### config.mk
export PLATFORM = ihp-sg13g2
export DESIGN_NAME = ddr_sync_dc_tx_arbiter_flat
export DESIGN_NICKNAME = d
export VERILOG_FILES = /design/src/rtl/ddr_sync_dc_tx_arbiter_pkg.sv /design/src/rtl/ddr_sync_dc_tx_arbiter_if.sv /design/src/rtl/ddr_sync_dc_tx_arbiter_rr_arb2_lock.sv /design/src/rtl/ddr_sync_dc_tx_arbiter.sv /design/src/flat_wrapper.sv
export SDC_FILE = /design/constraint.sdc
export NUM_CORES = 1
export LEC_CHECK = 0
export ABC_CLOCK_PERIOD_IN_PS = 1300
export BUFFER_PORTS_ARGS = -buffer_cell sg13g2_buf_2
export CAP_MARGIN = 20
export CORE_MARGIN = 18
export CORE_UTILIZATION = 44
export CTS_CLUSTER_DIAMETER = 200
export DETAILED_ROUTE_END_ITERATION = 6
export PLACE_DENSITY = 0.78
export SYNTH_ARGS = -nofsm -noshare
export SYNTH_HDL_FRONTEND = slang
export SYNTH_HIERARCHICAL = 1
export SYNTH_SLANG_ARGS = --single-unit
### constraint.sdc
create_clock -name local_clk -period 1.3 [get_ports local_clk]
set_input_delay 0.195 -clock local_clk [delete_from_list [all_inputs] [get_ports local_clk]]
set_output_delay 0.195 -clock local_clk [all_outputs]
set_load 0.05 [all_outputs]
### src/rtl/ddr_sync_dc_tx_arbiter_pkg.sv
// ddr_sync_pkg: shared slot-state and owner types for the DDR sync tx arbiter
package ddr_sync_pkg;
  typedef enum logic {SLOT_U, SLOT_L} slot_state_e;
  typedef logic owner_t;
  localparam owner_t OWNER_REQ0 = 1'b0;
  localparam owner_t OWNER_REQ1 = 1'b1;
endpackage

### src/rtl/ddr_sync_dc_tx_arbiter_if.sv
// ddr_sync_dc_tx_arbiter_if: one full-width word requester (valid/data/last in, ready back)
interface ddr_sync_dc_tx_arbiter_if #(parameter int W = 32);
  logic         valid;
  logic [W-1:0] data;
  logic         last;
  logic         ready;
  modport master (output valid, data, last, input ready);
  modport slave  (input valid, data, last, output ready);
endinterface

### src/rtl/ddr_sync_dc_tx_arbiter_rr_arb2_lock.sv
// rr_arb2_lock: 2-way round-robin arbiter that locks onto a requester until its last word
module rr_arb2_lock
  import ddr_sync_pkg::*;
(
  input  logic       local_clk,
  input  logic       reset_n,
  input  logic       take,
  input  logic       en,
  input  logic [1:0] valid,
  input  logic [1:0] last,
  output logic [1:0] gnt,
  output owner_t     sel,
  output logic       acc,
  output logic       busy
);
  owner_t ptr, owner;
  // each grant bit looks only at the other requester's valid, so ready never loops back on itself
  always_comb begin
    gnt = !take ? 2'b00 : busy ? (owner ? 2'b10 : 2'b01) : en ? {ptr | ~valid[0], ~ptr | ~valid[1]} : 2'b00;
    sel = owner_t'(gnt[1] & valid[1]);
    acc = |(gnt & valid);
  end
  always_ff @(posedge local_clk or negedge reset_n)
    if (!reset_n) begin
      ptr   <= OWNER_REQ0;
      owner <= OWNER_REQ0;
      busy  <= 1'b0;
    end else if (acc) begin
      busy  <= !last[sel];
      owner <= sel;
      if (last[sel]) ptr <= ~sel;
    end
endmodule

### src/rtl/ddr_sync_dc_tx_arbiter.sv
// ddr_sync_dc_tx_arbiter: shares a 2x-clock half-width datapath between two word requesters
module ddr_sync_dc_tx_arbiter
  import ddr_sync_pkg::*;
#(
  parameter int                   SRC_WIDTH = 32,
  parameter int                   DST_WIDTH = SRC_WIDTH / 2,
  parameter bit                   PHASE     = 1'b0,
  parameter logic [SRC_WIDTH-1:0] IDLE_WORD = '0
) (
  input  logic                     local_clk,
  input  logic                     reset_n,
  input  logic                     phase_in,
  input  logic                     en,
  ddr_sync_dc_tx_arbiter_if.slave  req0,
  ddr_sync_dc_tx_arbiter_if.slave  req1,
  output logic [DST_WIDTH-1:0]     out_data,
  output logic                     out_valid,
  output owner_t                   out_owner,
  output logic                     busy,
  output logic                     phase_err
);
  if (SRC_WIDTH % 2 != 0 || DST_WIDTH * 2 != SRC_WIDTH) begin : g_bad_width
    $error("SRC_WIDTH must be even and DST_WIDTH half of it");
  end
  localparam logic [DST_WIDTH-1:0] IDLE_U = IDLE_WORD[SRC_WIDTH-1:DST_WIDTH];
  localparam logic [DST_WIDTH-1:0] IDLE_L = IDLE_WORD[DST_WIDTH-1:0];
  slot_state_e          state, state_nx;
  logic                 upper, take, acc;
  logic [1:0]           gnt;
  owner_t               sel;
  logic [SRC_WIDTH-1:0] sel_data;
  logic [DST_WIDTH-1:0] hold;
  assign upper     = phase_in ^ PHASE;
  assign take      = upper && state == SLOT_U;
  assign req0.ready = gnt[0];
  assign req1.ready = gnt[1];
  assign sel_data  = sel ? req1.data : req0.data;
  rr_arb2_lock u_arb (
    .local_clk (local_clk),
    .reset_n   (reset_n),
    .take      (take),
    .en        (en),
    .valid     ({req1.valid, req0.valid}),
    .last      ({req1.last, req0.last}),
    .gnt       (gnt),
    .sel       (sel),
    .acc       (acc),
    .busy      (busy)
  );
  always_comb begin
    state_nx = SLOT_U;
    if (state == SLOT_U && upper) state_nx = SLOT_L;
  end
  // an idle upper slot loads the idle lower half into hold, so SLOT_L always just drains hold
  always_ff @(posedge local_clk or negedge reset_n)
    if (!reset_n) begin
      state     <= SLOT_U;
      out_data  <= '0;
      hold      <= '0;
      out_valid <= 1'b0;
      out_owner <= OWNER_REQ0;
      phase_err <= 1'b0;
    end else begin
      state <= state_nx;
      if (state == SLOT_L) begin
        out_data <= hold;
        if (upper) phase_err <= 1'b1;
      end else if (!upper) begin
        out_data  <= IDLE_L;
        out_valid <= 1'b0;
        phase_err <= 1'b1;
      end else if (acc) begin
        out_data  <= sel_data[SRC_WIDTH-1:DST_WIDTH];
        hold      <= sel_data[DST_WIDTH-1:0];
        out_valid <= 1'b1;
        out_owner <= sel;
      end else begin
        out_data  <= IDLE_U;
        hold      <= IDLE_L;
        out_valid <= 1'b0;
      end
    end
endmodule

### src/flat_wrapper.sv
// flat-port wrapper written by rule: the top's interface ports become plain ports
module ddr_sync_dc_tx_arbiter_flat import ddr_sync_pkg::*;
#(
  parameter int                   SRC_WIDTH = 32,
  parameter int                   DST_WIDTH = SRC_WIDTH / 2,
  parameter bit                   PHASE     = 1'b0,
  parameter logic [SRC_WIDTH-1:0] IDLE_WORD = '0
)
  (local_clk, reset_n, phase_in, en, out_data, out_valid, out_owner, busy, phase_err, req0_valid, req0_data, req0_last, req0_ready, req1_valid, req1_data, req1_last, req1_ready);
  ddr_sync_dc_tx_arbiter_if #(.W((32))) req0_i ();
  ddr_sync_dc_tx_arbiter_if #(.W((32))) req1_i ();
  input  logic local_clk;
  input  logic reset_n;
  input  logic phase_in;
  input  logic en;
  output logic [DST_WIDTH-1:0] out_data;
  output logic out_valid;
  output owner_t out_owner;
  output logic busy;
  output logic phase_err;
  input wire logic [$bits(req0_i.valid)-1:0] req0_valid;
  input wire logic [$bits(req0_i.data)-1:0] req0_data;
  input wire logic [$bits(req0_i.last)-1:0] req0_last;
  output wire logic [$bits(req0_i.ready)-1:0] req0_ready;
  input wire logic [$bits(req1_i.valid)-1:0] req1_valid;
  input wire logic [$bits(req1_i.data)-1:0] req1_data;
  input wire logic [$bits(req1_i.last)-1:0] req1_last;
  output wire logic [$bits(req1_i.ready)-1:0] req1_ready;
  assign req0_i.valid = req0_valid;
  assign req0_i.data = req0_data;
  assign req0_i.last = req0_last;
  assign req0_ready = req0_i.ready;
  assign req1_i.valid = req1_valid;
  assign req1_i.data = req1_data;
  assign req1_i.last = req1_last;
  assign req1_ready = req1_i.ready;
  ddr_sync_dc_tx_arbiter #(.SRC_WIDTH(SRC_WIDTH), .DST_WIDTH(DST_WIDTH), .PHASE(PHASE), .IDLE_WORD(IDLE_WORD)) u_core (.local_clk(local_clk), .reset_n(reset_n), .phase_in(phase_in), .en(en), .req0(req0_i), .req1(req1_i), .out_data(out_data), .out_valid(out_valid), .out_owner(out_owner), .busy(busy), .phase_err(phase_err));
endmodule
Word-level counts from Yosys, hierarchy flattened. Index checks and enable logic that the tools add are counted.

Bitwise operators: 9. Multiplexer cells: 17. Reduce and logical (&&, ||, !) cells: 7. Eq/ne operators: 2. Order comparisons: 1.

Operator list (count): $mux W16 (4); $mux W32 (1); $mux W1 (8); $mux W2 (4); $reduce_and A2 Y1 (3); $not A1 Y1 (5); $reduce_and A3 Y1 (1); $and A2 B2 Y2 (1); $lt A1 B2 Y1 const B (1); $ne A2 B1 Y1 const B (1); $ne A2 B2 Y1 const B (1); $or A1 B1 Y1 (2); $reduce_or A2 Y1 (1); $and A1 B1 Y1 (1); $logic_and A1 B1 Y1 (1); $logic_not A1 Y1 (1).

Word-level logic and storage cells: 45. Register bits: 39. Input port bits: 72. Output and inout bits: 22.

Logic depth before layout (Yosys ltp). Gate-level depths: netlist of run 1.

Depth in word-level cells: 10. Gate-level depth with buffers: 12. Mapped depth without buffers: 8.

By module. Netlist of run 1, hierarchy kept.

By module, submodules not included: ddr_sync_dc_tx_arbiter (seq. area each 1763.6 µm², area an instance 3148.0 µm², cells an instance 186, times used 1); rr_arb2_lock (seq. area each 147.0 µm², area an instance 395.5 µm², cells an instance 30, times used 1).

Worst setup path before layout of run 1. OpenSTA, ideal clock, no wires.

Path type: register to register. Start point: register u_core.state. End point: register u_core.hold[13]. Buffers on the path: 4. Setup slack: 0.024 ns. Stages on the path, launching flop included: 13. Library setup time: 0.122 ns. Data required time: 1.178 ns. Data arrival time: 1.154 ns. Period minus slack after synthesis: 1.276 ns. Path through: dfrbpq_1 -> buf_8 -> nand2b_2 -> buf_8 -> inv_8 -> and2_1 -> nand2_1 -> inv_2 -> buf_1 -> buf_1 -> nor2b_1 -> a21oi_1 -> o21ai_1.

Word-level cells in the longest chain between the ends: 6. Elaborated cells on any way between the ends: 9. Those cells by class: 3 x mux; 3 x bitwise; 3 x reduce/logical.

RTL lines: start, declared (RTL line ddr_sync_dc_tx_arbiter.sv:27) `slot_state_e state, state_nx;`; start signal, assigned (RTL line ddr_sync_dc_tx_arbiter.sv:64) `state <= state_nx;`; $not A1 Y1 (no source line); $logic_and A1 B1 Y1 (RTL line ddr_sync_dc_tx_arbiter.sv:34) `assign take = upper && state == SLOT_U;`; $mux W2 (RTL line ddr_sync_dc_tx_arbiter_rr_arb2_lock.sv:19) `gnt = !take ? 2'b00 : busy ? (owner ? 2'b10 : 2'b01) : en ? {ptr | ~valid[0], ~ptr | ~valid[1]} : 2'b00;`; $and A1 B1 Y1 (RTL line ddr_sync_dc_tx_arbiter_rr_arb2_lock.sv:20) `sel = owner_t'(gnt[1] & valid[1]);`; named net u_core.sel (RTL line ddr_sync_dc_tx_arbiter.sv:30) `owner_t sel;`; $mux W32 (RTL line ddr_sync_dc_tx_arbiter.sv:37) `assign sel_data = sel ? req1.data : req0.data;`; $mux W16 (RTL line ddr_sync_dc_tx_arbiter.sv:72) `end else if (acc) begin`; end signal, assigned (RTL line ddr_sync_dc_tx_arbiter.sv:74) `hold <= sel_data[DST_WIDTH-1:0];`; end, declared (RTL line ddr_sync_dc_tx_arbiter.sv:32) `logic [DST_WIDTH-1:0] hold;`.

The timed path passes the listed nets, and every way through them passes these cells. A chain may end at the register's enable or synchronous reset.

Worst setup path after layout of run 1.
Start point: register u_core.state. End point: register u_core.hold[1].

Word-level cells in the longest chain between the ends: 6. Elaborated cells on any way between the ends: 9. Those cells by class: 3 x mux; 3 x bitwise; 3 x reduce/logical.

RTL lines: $not A1 Y1 (no source line); $logic_and A1 B1 Y1 (RTL line ddr_sync_dc_tx_arbiter.sv:34); $mux W2 (RTL line ddr_sync_dc_tx_arbiter_rr_arb2_lock.sv:19); $and A2 B2 Y2 (RTL line ddr_sync_dc_tx_arbiter_rr_arb2_lock.sv:21) `acc = |(gnt & valid);`; $reduce_or A2 Y1 (RTL line ddr_sync_dc_tx_arbiter_rr_arb2_lock.sv:21); named net u_core.acc (RTL line ddr_sync_dc_tx_arbiter.sv:28) `logic upper, take, acc;`; $mux W16 (RTL line ddr_sync_dc_tx_arbiter.sv:72).

The timed path passes the listed nets, and every way through them passes these cells.

==> impl_metrics.csv, run 1 <==
group,metric,value,unit
run_status,status,"finished clean",
layout,fillers,433,
pwr,irDropWorstVdd,4.49,mV
clocking,cts.sinks,39,
clocking,clk_pin_slew,40,ps
floorplan,fp.coreArea,7760,um2
setup_path,cp-end-kind,"register",
layout,regArea,1910,um2
setup_path,crit_buf_inv,2,
floorplan,die_x,126,um
drt,dr.first_iter.drc_count,51,
sta,fin_tns_setup,0,ps
logic_synthesis,ys_seq_elements,39,
floorplan,io_pins,94,
placement,post_dp_cell_area,4460,um2
sta,timing.fmax,0.819,GHz
drt,wl_metal4,147,um
setup_path,cpPeakStageDelay,190,ps
floorplan,initial_core_util,45.7,%
setup_path,crit_chain,"nand2b_2 > inv_8 > and2_1 > nand2_1 > nand2_1 > nand2_2 > buf_1 > o21ai_1",
setup_path,crit_path_max_fanout,8,
logic_synthesis,yosysSeqAreaShare,53.9,%
global_routing,grt_max_degree,9,
setup_path,required,1390,ps
clocking,cts_tree,"built",
drt,drc,0,
drt,totalWireLength,8130,um
placement,dp_cells,324,
sta,fin_crit_sh,93.9,%
drt,drtAntennaViolNets,0,
setup_path,startpoint_type,"register",
layout,antenna_cells,0,
sta,finalClockSkew,6.60,ps
floorplan,die_h,126,um
logic_synthesis,synth_fp_nets,288,
global_routing,grtUsageTotal,7.21,%
global_routing,first_global_vias,1871,
global_routing,grt_pass1_wl,12200,um
setup_path,arrival,1310,ps
floorplan,tap_cells,0,
setup_path,crit_family,"simple AND/OR/NAND/NOR gates",
worst_hold_path,hp-class,"in -> reg",
global_routing,overflow,0,
placement,io_buffers,93,
floorplan,rows,23,
clocking,clock_path_buffers,2,
setup_path,timing.reg2reg.setup_slack,80,ps
drt,detail_route.first_pass.iterations,6,
sta,finalCriticalPeriod,1220,ps
layout,layout.nets,407,
sta,hold_viol,0,
drt,wl_metal3,3030,um
layout,multiInputGateArea,1410,um2
clocking,clk_root_buffer_cell,"buf_4",
drt,vias_per_cell,5.34,
drt,wl_metal2,4950,um
layout,drive_above_1_share,35.3,%
sta,setup_viol_count_final,0,
floorplan,dieArea,15800,um2
logic_synthesis,ys_warn_count,5,
sta,drv_fanout,0,
sta,tightest_slew,216,ps
placement,routabilityCongestion,0.510,
clocking,holdBufCountCts,0,
drt,wl_per_cell,24.3,um
clocking,cts_max_level,3,
layout,design_area,4600,um2
clocking,clk_latency,230,ps
pwr,power_density,656,nW/um2
layout,fin_cells,334,
sta,rsz0062_at_grt,"no",
logic_synthesis,avgSynthCellArea,16.4,um2
sta,hold_ws,119,ps
setup_path,criticalPathCategory,"reg -> reg",
logic_synthesis,syn_inst,216,
setup_path,crit_top_cell,"nand2_1",
placement,dpl.hpwl,6720,um
layout,area_growth,29.9,%
logic_synthesis,netlist_area,3540,um2
pwr,leakage,0.224,uW
global_routing,antenna_found_initial,0,
sta,timing.slew.headroom,91.4,%
drt,dr_total_vias,1784,
clocking,cts_made_buffers,9,
flow_run,drv_cap,0,
sta,drv_slew,0,
setup_path,critPathSlowestCell,"dfrbpq_1",
logic_synthesis,ys_types,20,
[cell usage in the layout, fill, tap and decap left out, drive strengths merged]
cell,Yosys,layout
buf,14,131
nand2,40,40
dfrbpq,39,39
o21ai,35,35
nor2b,34,34
a21oi,33,33
inv,5,6
and2,4,4
a21o,3,3
nand2b,3,3
mux2,2,2
a22oi,2,2
nand3,1,1
nand3b,1,1
[area by class of cell]
type	count	area share (%)
Clock buffer	9	2.84
Sequential cell	39	41.6
Timing Repair Buffer	122	23.9
Clock inverter	1	0.118
Inverter	5	0.907
Multi-Input combinational cell	158	30.7
[flip-flops by register name, summed over array words and instances (netlist names)]
name and flops:
u_core/hold 16, u_core/out_data 16, u_core/out_owner 1, u_core/out_valid 1
u_core/phase_err 1, u_core/state 1, u_core/u_arb/busy 1, u_core/u_arb/owner 1
u_core/u_arb/ptr 1
[layer usage]
metal	global-route usage, %	vias to the layer above	part of all wire (%)
Metal1	-	986	-
Metal2	20.8	774	61
Metal3	9.36	24	37
Metal4	0.213	0	1.8
Metal5	0	-	0
[cell usage after synthesis (all sizes together)]
library cell,instances,share of area (%)
buf,14,5.2
mux2,2,1.0
dfrbpq,39,54
inv,5,1.2
nand2b,3,0.92
a22oi,2,0.61
o21ai,35,9.0
nor2b,34,8.7
a21oi,33,8.4
nand3,1,0.26
a21o,3,1.1
nand3b,1,0.36
nand2,40,8.3
and2,4,1.1
[power by group]
part	internal (uW)	switching, uW	total [uW]
Clock	256	261	517
Combinational	249	361	610
Sequential	1830	59.6	1890
[cells by family after synthesis]
family                 share of synthesized area [%]
buffers and inverters                           6.35
flip-flops                                      53.9
AND/OR/NAND/NOR                                 19.6
multiplexers                                    1.02
AO/OA/AOI/OAI                                   19.1
[what timing repair did]
item	CTS	global route
endpoints found under the setup margin	0	24
gates resized for setup	0	4
setup buffers	0	0
[worst register-to-register path, delay by kind of cell, from the launching register on]
| family | cells | stage delay, ps |
|---|---|---|
| simple gates | 5 | 570 |
| flops | 1 | 190 |
| buf+inv | 2 | 200 |
| compound gates | 1 | 130 |
[stage by stage]
stage	total power [uW]	utilization (%)	worst slack [ps]
global placement	2490	57.4	86.2
detailed placement	2520	57.4	20.1
CTS	3030	59.2	11.5
floorplan	2280	-	24.2
global route	3140	59.3	4.95
finish	3020	59.3	79.2
[final timing paths]
check,startpoint,endpoint,depth (start not counted)
hold / removal,req1_valid,u_core/u_arb/busy$_DFFE_PN0P_,2
hold reg to reg,u_core/hold[12]$_DFFE_PN0P_,u_core/hold[12]$_DFFE_PN0P_,2
setup / recovery,u_core/state$_DFF_PN0_,u_core/hold[1]$_DFFE_PN0P_,8
setup reg to reg,u_core/state$_DFF_PN0_,u_core/hold[1]$_DFFE_PN0P_,8
max in group asynchronous,reset_n,u_core/out_data[12]$_DFF_PN0_,2
min in group asynchronous,reset_n,u_core/hold[14]$_DFFE_PN0P_,1
(Power assumes the default switching activity.)
==> inputs of run 2 (changes only) <==
--- a/config.mk
+++ b/config.mk
@@ -5,15 +5,14 @@
 export SDC_FILE = /design/constraint.sdc
 export NUM_CORES = 1
 export LEC_CHECK = 0
-export ABC_CLOCK_PERIOD_IN_PS = 1300
+export ABC_CLOCK_PERIOD_IN_PS = 1500
 export BUFFER_PORTS_ARGS = -buffer_cell sg13g2_buf_2
 export CAP_MARGIN = 20
 export CORE_MARGIN = 18
-export CORE_UTILIZATION = 44
+export CORE_UTILIZATION = 50
 export CTS_CLUSTER_DIAMETER = 200
 export DETAILED_ROUTE_END_ITERATION = 6
-export PLACE_DENSITY = 0.78
+export PLACE_DENSITY = 0.76
 export SYNTH_ARGS = -nofsm -noshare
 export SYNTH_HDL_FRONTEND = slang
-export SYNTH_HIERARCHICAL = 1
 export SYNTH_SLANG_ARGS = --single-unit
==> constraint.sdc (replaced) <==
create_clock -name local_clk -period 1.5 [get_ports local_clk]
set_input_delay 0.225 -clock local_clk [delete_from_list [all_inputs] [get_ports local_clk]]
set_output_delay 0.225 -clock local_clk [all_outputs]
set_load 0.05 [all_outputs]
==> impl_metrics.csv, run 2 <==
group,metric,value,unit
run_status,status,"finished clean",
global_routing,first_global_vias,3623,
global_routing,grt_max_degree,9,
pwr,irDropWorstVdd,6.57,mV
placement,dpl.hpwl,11600,um
sta,rsz0062_at_grt,"no",
floorplan,die_h,143,um
sta,fin_tns_setup,0,ps
layout,final_cell_mix,"buf_2, buf_1, nand2_1, a21oi_1, dfrbpq_1",
setup_path,crit_chain,"nor2b_1 > buf_1 > a21o_1 > and2_1 > buf_2",
logic_synthesis,avgSynthCellArea,14.0,um2
pwr,power_density,593,nW/um2
layout,antenna_cells,0,
layout,reg_top3,"u_core.hold: 16 flops, u_core.out_data: 16 flops",
logic_synthesis,ys_warn_count,1,
sta,timing.fmax,0.717,GHz
drt,wl_per_cell,25.8,um
setup_path,critPathSlowestCell,"dfrbpq_1",
setup_path,crit_family,"buffers and inverters",
placement,io_buffers,93,
clocking,cts.sinks,38,
layout,area_growth,19.8,%
flow_run,drv_cap,0,
floorplan,initial_core_util,50.8,%
sta,tightest_slew,269,ps
sta,drv_fanout,0,
logic_synthesis,yosysSeqAreaShare,32.3,%
setup_path,crit_buf_inv,2,
drt,totalWireLength,14300,um
layout,drive_above_1_share,26.3,%
logic_synthesis,ys_types,26,
layout,regArea,1860,um2
floorplan,io_pins,94,
sta,hold_viol,0,
global_routing,grtUsageTotal,9.47,%
setup_path,rr_worst_depth,6,
layout,layout.nets,628,
floorplan,tap_cells,0,
floorplan,die_x,143,um
setup_path,timing.reg2reg.setup_slack,240,ps
setup_path,startpoint_type,"register",
setup_path,worstSetupStartpoint,"u_core.u_arb.busy$_DFFE_PN0P_",
drt,drc,0,
sta,timing.slew.headroom,89.3,%
clocking,cts_made_buffers,9,
sta,finalCriticalPeriod,1400,ps
sta,drv_slew,0,
clocking,clock_path_buffers,2,
clocking,clk_pin_slew,40,ps
clocking,cts_setup_buffers,0,
pwr,power.total,4090,uW
setup_path,arrival,1170,ps
drt,dr.first_iter.drc_count,411,
global_routing,grt_pass1_wl,22400,um
logic_synthesis,synth_common_cells,"nand2_1, a21oi_1, dfrbpq_1, nor4_1, inv_1",
setup_path,criticalPathCategory,"reg -> out",
clocking,cts_max_level,3,
logic_synthesis,yosys.area.top_type,"dfrbpq_1",
floorplan,dieArea,20500,um2
worst_hold_path,min-delay-start,"req1_last",
floorplan,rows,28,
clocking,clk_root_buffer_cell,"buf_4",
setup_path,endpoint,"req0_ready",
layout,layout_commonest_cell,"buf_2",
sta,fin_crit_sh,93.0,%
sta,finalClockSkew,6.27,ps
layout,multiInputGateArea,3110,um2
logic_synthesis,ys.flop_type,"dfrbpq_1",
worst_hold_path,holdPathStages,2,
worst_hold_path,hp-class,"in -> reg",
floorplan,fp.coreArea,11300,um2
clocking,ctsResizeCount,0,
global_routing,overflow,0,
setup_path,r2r-start,"u_core.u_arb.busy$_DFFE_PN0P_",
drt,drtAntennaViolNets,0,
logic_synthesis,ys_seq_elements,38,
placement,routabilityCongestion,0.512,
layout,fillers,648,
setup_path,cpPeakStageDelay,220,ps
setup_path,required,1270,ps
logic_synthesis,netlist_area,5760,um2
logic_synthesis,syn_inst,411,
setup_path,crit_path_max_fanout,7,
logic_synthesis,yosys.area.top_type_share,32.3,%
setup_path,cp-end-kind,"output port",
setup_path,cp.depth,5,
drt,detail_route.first_pass.iterations,5,
sta,setup_viol_count_final,0,
drt,vias_per_cell,6.62,
setup_path,r2r_end,"u_core.out_data[14]$_DFF_PN0_",
logic_synthesis,synth.most_common_cell,"nand2_1",
logic_synthesis,synth_fp_nets,483,
clocking,clk_latency,230,ps
layout,fin_util,60.9,%
pwr,leakage,0.304,uW
drt,dr_total_vias,3683,
global_routing,antenna_found_initial,0,
logic_synthesis,synthTopCellsByArea,"dfrbpq_1, nor4_2, nand2_1, a221oi_1, nor4_1",
clocking,cts_tree,"built",
clocking,holdBufCountCts,0,
## run 2: cell count changes in the layout (fill, tap and decap cells not counted), moves of 2 or more
cell / delta
nor2b_1: -32
nor4_1: +35
nor3_1: +32
buf_1: +62
nand2_1: +31
nor4_2: +29
a221oi_1: +32
o21ai_1: -2
and2_1: -2
nand2b_1: +2
buf_2: -2
inv_1: +32
a21oi_1: +5
buf_4: +4
## run 2: worst min-delay path by stage
| stage | end | slack, ps |
|---|---|---|
| after floorplan | u_core.hold[0]$_DFFE_PN0P_ | 260 |
| after global placement | u_core.hold[14]$_DFFE_PN0P_ | 270 |
| after detailed placement | u_core.hold[2]$_DFFE_PN0P_ | 280 |
| after CTS | u_core.u_arb.ptr$_DFFE_PN0P_ | 130 |
| after global routing | u_core.u_arb.ptr$_DFFE_PN0P_ | 120 |
| final | u_core.u_arb.ptr$_DFFE_PN0P_ | 140 |
## run 2: cells by family after synthesis
| group | Yosys count | synth area share (%) |
|---|---|---|
| AO/OA/AOI/OAI | 107 | 20.1 |
| buffers and inverters | 87 | 13.6 |
| flip-flops | 38 | 32.3 |
| multiplexers | 1 | 0.315 |
| AND/OR/NAND/NOR | 178 | 33.7 |
## run 2: worst reg2reg max path, stage by stage, from the launching register on
cell and delay, ps:
dfrbpq_1 240, nand2b_1 110, buf_2 140, buf_1 260, nor4_2 100, nor4_1 190
o21ai_1 90
## run 2: power by group
group	internal, uW	switching, uW
Sequential	1780	100
Clock	224	228
Combinational	599	1160
Total	2610	1490
## run 2: layout make-up
type	instances	area share [%]
multi-input cells	286	45.1
clock inverters	2	0.158
repair buffers	186	23.0
inverters	35	2.79
flip-flops and latches	38	27.0
clock buffers	9	1.89
## run 2: metrics by stage
step / instances / worst slack, ps / hold slack, ps / area, um2
4_1_cts: 556 / 120 / 129 / 6900
2_1_floorplan: 411 / 212 / 263 / 5760
3_5_place_dp: 545 / 181 / 277 / 6760
3_3_place_gp: 545 / 208 / 275 / 6760
6_report: 556 / 105 / 137 / 6900
5_1_grt: 556 / 23.6 / 120 / 6900
## run 2: per-layer routing
metal / wire length [um] / share of wire [%] / GRT usage, % / vias to the layer above
Metal1: - / - / - / 1821
Metal2: 7330 / 51 / 24.8 / 1658
Metal4: 894 / 6.2 / 0.319 / 4
Metal5: 20 / 0.14 / 0 / -
Metal3: 6070 / 42 / 14.0 / 200
==> inputs of run 3 (changes only) <==
--- a/config.mk
+++ b/config.mk
@@ -5,6 +5,7 @@
 export SDC_FILE = /design/constraint.sdc
 export NUM_CORES = 1
 export LEC_CHECK = 0
+export ABC_AREA = 1
 export ABC_CLOCK_PERIOD_IN_PS = 1500
 export BUFFER_PORTS_ARGS = -buffer_cell sg13g2_buf_2
 export CAP_MARGIN = 20
@@ -12,7 +13,7 @@
 export CORE_UTILIZATION = 50
 export CTS_CLUSTER_DIAMETER = 200
 export DETAILED_ROUTE_END_ITERATION = 6
-export PLACE_DENSITY = 0.76
+export PLACE_DENSITY = 0.82
 export SYNTH_ARGS = -nofsm -noshare
 export SYNTH_HDL_FRONTEND = slang
 export SYNTH_SLANG_ARGS = --single-unit
==> impl_metrics.csv, run 3 <==
group,metric,value,unit
run_status,status,"finished clean",
clocking,clk_root_buffer_cell,"buf_4",
layout,reg_top3,"u_core.hold: 16 flops, u_core.out_data: 16 flops",
setup_path,worstSetupStartpoint,"u_core.u_arb.ptr$_DFFE_PN0P_",
floorplan,fp.coreArea,7640,um2
logic_synthesis,syn_inst,300,
logic_synthesis,avgSynthCellArea,13.0,um2
global_routing,overflow,0,
global_routing,busiest_layer,"Metal2",
pwr,leakage,0.183,uW
clocking,cts_tree,"built",
sta,fin_tns_setup,0,ps
placement,io_buffers,93,
logic_synthesis,synth_fp_nets,372,
global_routing,grtUsageTotal,8.33,%
placement,dpl.hpwl,7570,um
logic_synthesis,yosys.area.top_type,"dfrbpq_1",
sta,timing.fmax,0.712,GHz
layout,final_cell_mix,"nand2_1, buf_2, inv_1, dfrbpq_1, nand4_1",
worst_hold_path,min-delay-start,"req0_last",
worst_hold_path,hp-class,"in -> reg",
sta,drv_fanout,0,
layout,fillers,437,
setup_path,required,1270,ps
logic_synthesis,synthTopCellsByArea,"dfrbpq_1, nand2_1, nand4_1, inv_1, nand3_1",
setup_path,crit_path_max_fanout,8,
clocking,clock_path_buffers,2,
layout,layout_commonest_cell,"nand2_1",
global_routing,grt_pass1_wl,14200,um
global_routing,use_metal2,22.0,%
layout,area_growth,28.7,%
clocking,clk_latency,230,ps
logic_synthesis,synth.most_common_cell,"nand2_1",
drt,vias_per_cell,5.32,
drt,dr.first_iter.drc_count,98,
layout,drive_above_1_share,26.4,%
clocking,clk_pin_slew,40,ps
pwr,power_density,638,nW/um2
drt,detail_route.first_pass.iterations,4,
layout,regArea,1860,um2
sta,finalClockSkew,8.35,ps
global_routing,metal4_usage,0,%
logic_synthesis,yosys.area.top_type_share,47.9,%
global_routing,grt_max_degree,9,
setup_path,cp-end-kind,"output port",
clocking,cts.sinks,38,
logic_synthesis,ys_warn_count,1,
clocking,cts_setup_buffers,0,
pwr,irDropWorstVdd,7.60,mV
logic_synthesis,netlist_area,3890,um2
logic_synthesis,ys_types,15,
layout,multiInputGateArea,1650,um2
sta,finalCriticalPeriod,1400,ps
global_routing,grt.metal3_usage,12.5,%
floorplan,rows,23,
logic_synthesis,ys.flop_type,"dfrbpq_1",
floorplan,dieArea,15400,um2
sta,tightest_slew,217,ps
global_routing,antenna_found_initial,0,
sta,hold_viol,0,
drt,dr_total_vias,2239,
sta,rsz0062_at_grt,"no",
sta,fin_crit_sh,93.6,%
logic_synthesis,yosysSeqAreaShare,47.9,%
floorplan,io_pins,94,
setup_path,r2r-start,"u_core.state$_DFF_PN0_",
setup_path,startpoint_type,"register",
floorplan,initial_core_util,50.9,%
layout,antenna_cells,0,
drt,wl_per_cell,21.7,um
drt,drc,0,
logic_synthesis,ys_seq_elements,38,
drt,drtAntennaViolNets,0,
floorplan,die_x,124,um
sta,timing.slew.headroom,91.3,%
layout,layout.nets,493,
clocking,cts_max_level,3,
logic_synthesis,synth_common_cells,"nand2_1, inv_1, dfrbpq_1, nand4_1, nand3_1",
global_routing,first_global_vias,2291,
clocking,cts_made_buffers,9,
placement,routabilityCongestion,0.542,
setup_path,arrival,1180,ps
sta,setup_viol_count_final,0,
sta,hold_ws,195,ps
drt,totalWireLength,9160,um
floorplan,die_h,124,um
sta,drv_slew,0,
setup_path,criticalPathCategory,"reg -> out",
flow_run,drv_cap,0,
floorplan,tap_cells,0,
run 3: cell types whose count changed after synthesis, moves of 19 or more:
cell	change
nor4_2	-29
nor4_1	-35
nand2_1	+68
a21oi_1	-37
o21ai_1	-30
nand3_1	+19
nor3_1	-32
nand4_1	+32
a221oi_1	-32
run 3: what timing repair did:
item	in CTS	in global routing
endpoints found under the setup margin	0	3
resized for setup	0	3
hold buffers	0	0
run 3: metal layers:
| layer | vias to the layer above | routed length (um) | part of all wire [%] |
|---|---|---|---|
| Metal2 | 972 | 4930 | 54 |
| Metal5 | - | 0 | 0 |
| Metal1 | 1216 | - | - |
| Metal4 | 0 | 263 | 2.9 |
| Metal3 | 51 | 3970 | 43 |
run 3: path summary, 6_finish.rpt:
check,cells after the start,slack [ps],to
setup / recovery,8,100,req1_ready
hold / removal,3,190,u_core.u_arb.ptr$_DFFE_PN0P_
setup reg to reg,9,190,u_core.out_data[2]$_DFF_PN0_
hold reg to reg,2,290,u_core.hold[4]$_DFFE_PN0P_
max in group asynchronous,3,830,u_core.out_data[12]$_DFF_PN0_
min in group asynchronous,1,210,u_core.out_data[5]$_DFF_PN0_
run 3: worst max-delay path, stage by stage, from the launching register on:
cell      delay [ps]
dfrbpq_1         190
inv_1             40
nand2_1           50
nand2_1           40
nand2_1          150
buf_2            140
buf_2            120
and2_1            80
buf_2            130
run 3: metrics by stage:
step	power, uW	setup WS, ps	std cells	cell area (um2)	util (%)
2_1_floorplan	2410	310	300	3890	-
3_3_place_gp	2730	258	410	4860	63.6
3_5_place_dp	2750	157	410	4860	63.6
4_1_cts	3200	55.9	421	5000	65.5
5_1_grt	3340	22.3	421	5010	65.6
6_report	3190	96.1	421	5010	65.6
run 3: layout make-up:
type,count,area share [%]
Clock inverter,2,0.217
Multi-Input combinational cell,202,32.9
Inverter,40,4.35
Timing Repair Buffer,130,22.7
Sequential cell,38,37.2
Clock buffer,9,2.61
run 3: power breakdown:
| group | switching (uW) | total (uW) | internal [uW] |
|---|---|---|---|
| clock | 233 | 456 | 224 |
| sequential | 79.5 | 1820 | 1740 |
| combinational | 614 | 920 | 306 |
run 3: cells by family after synthesis:
kind of cell,Yosys count,synth area share (%)
AND/OR/NAND/NOR,197,41.1
buffers and inverters,60,9.79
flip-flops,38,47.9
AO/OA/AOI/OAI,5,1.26
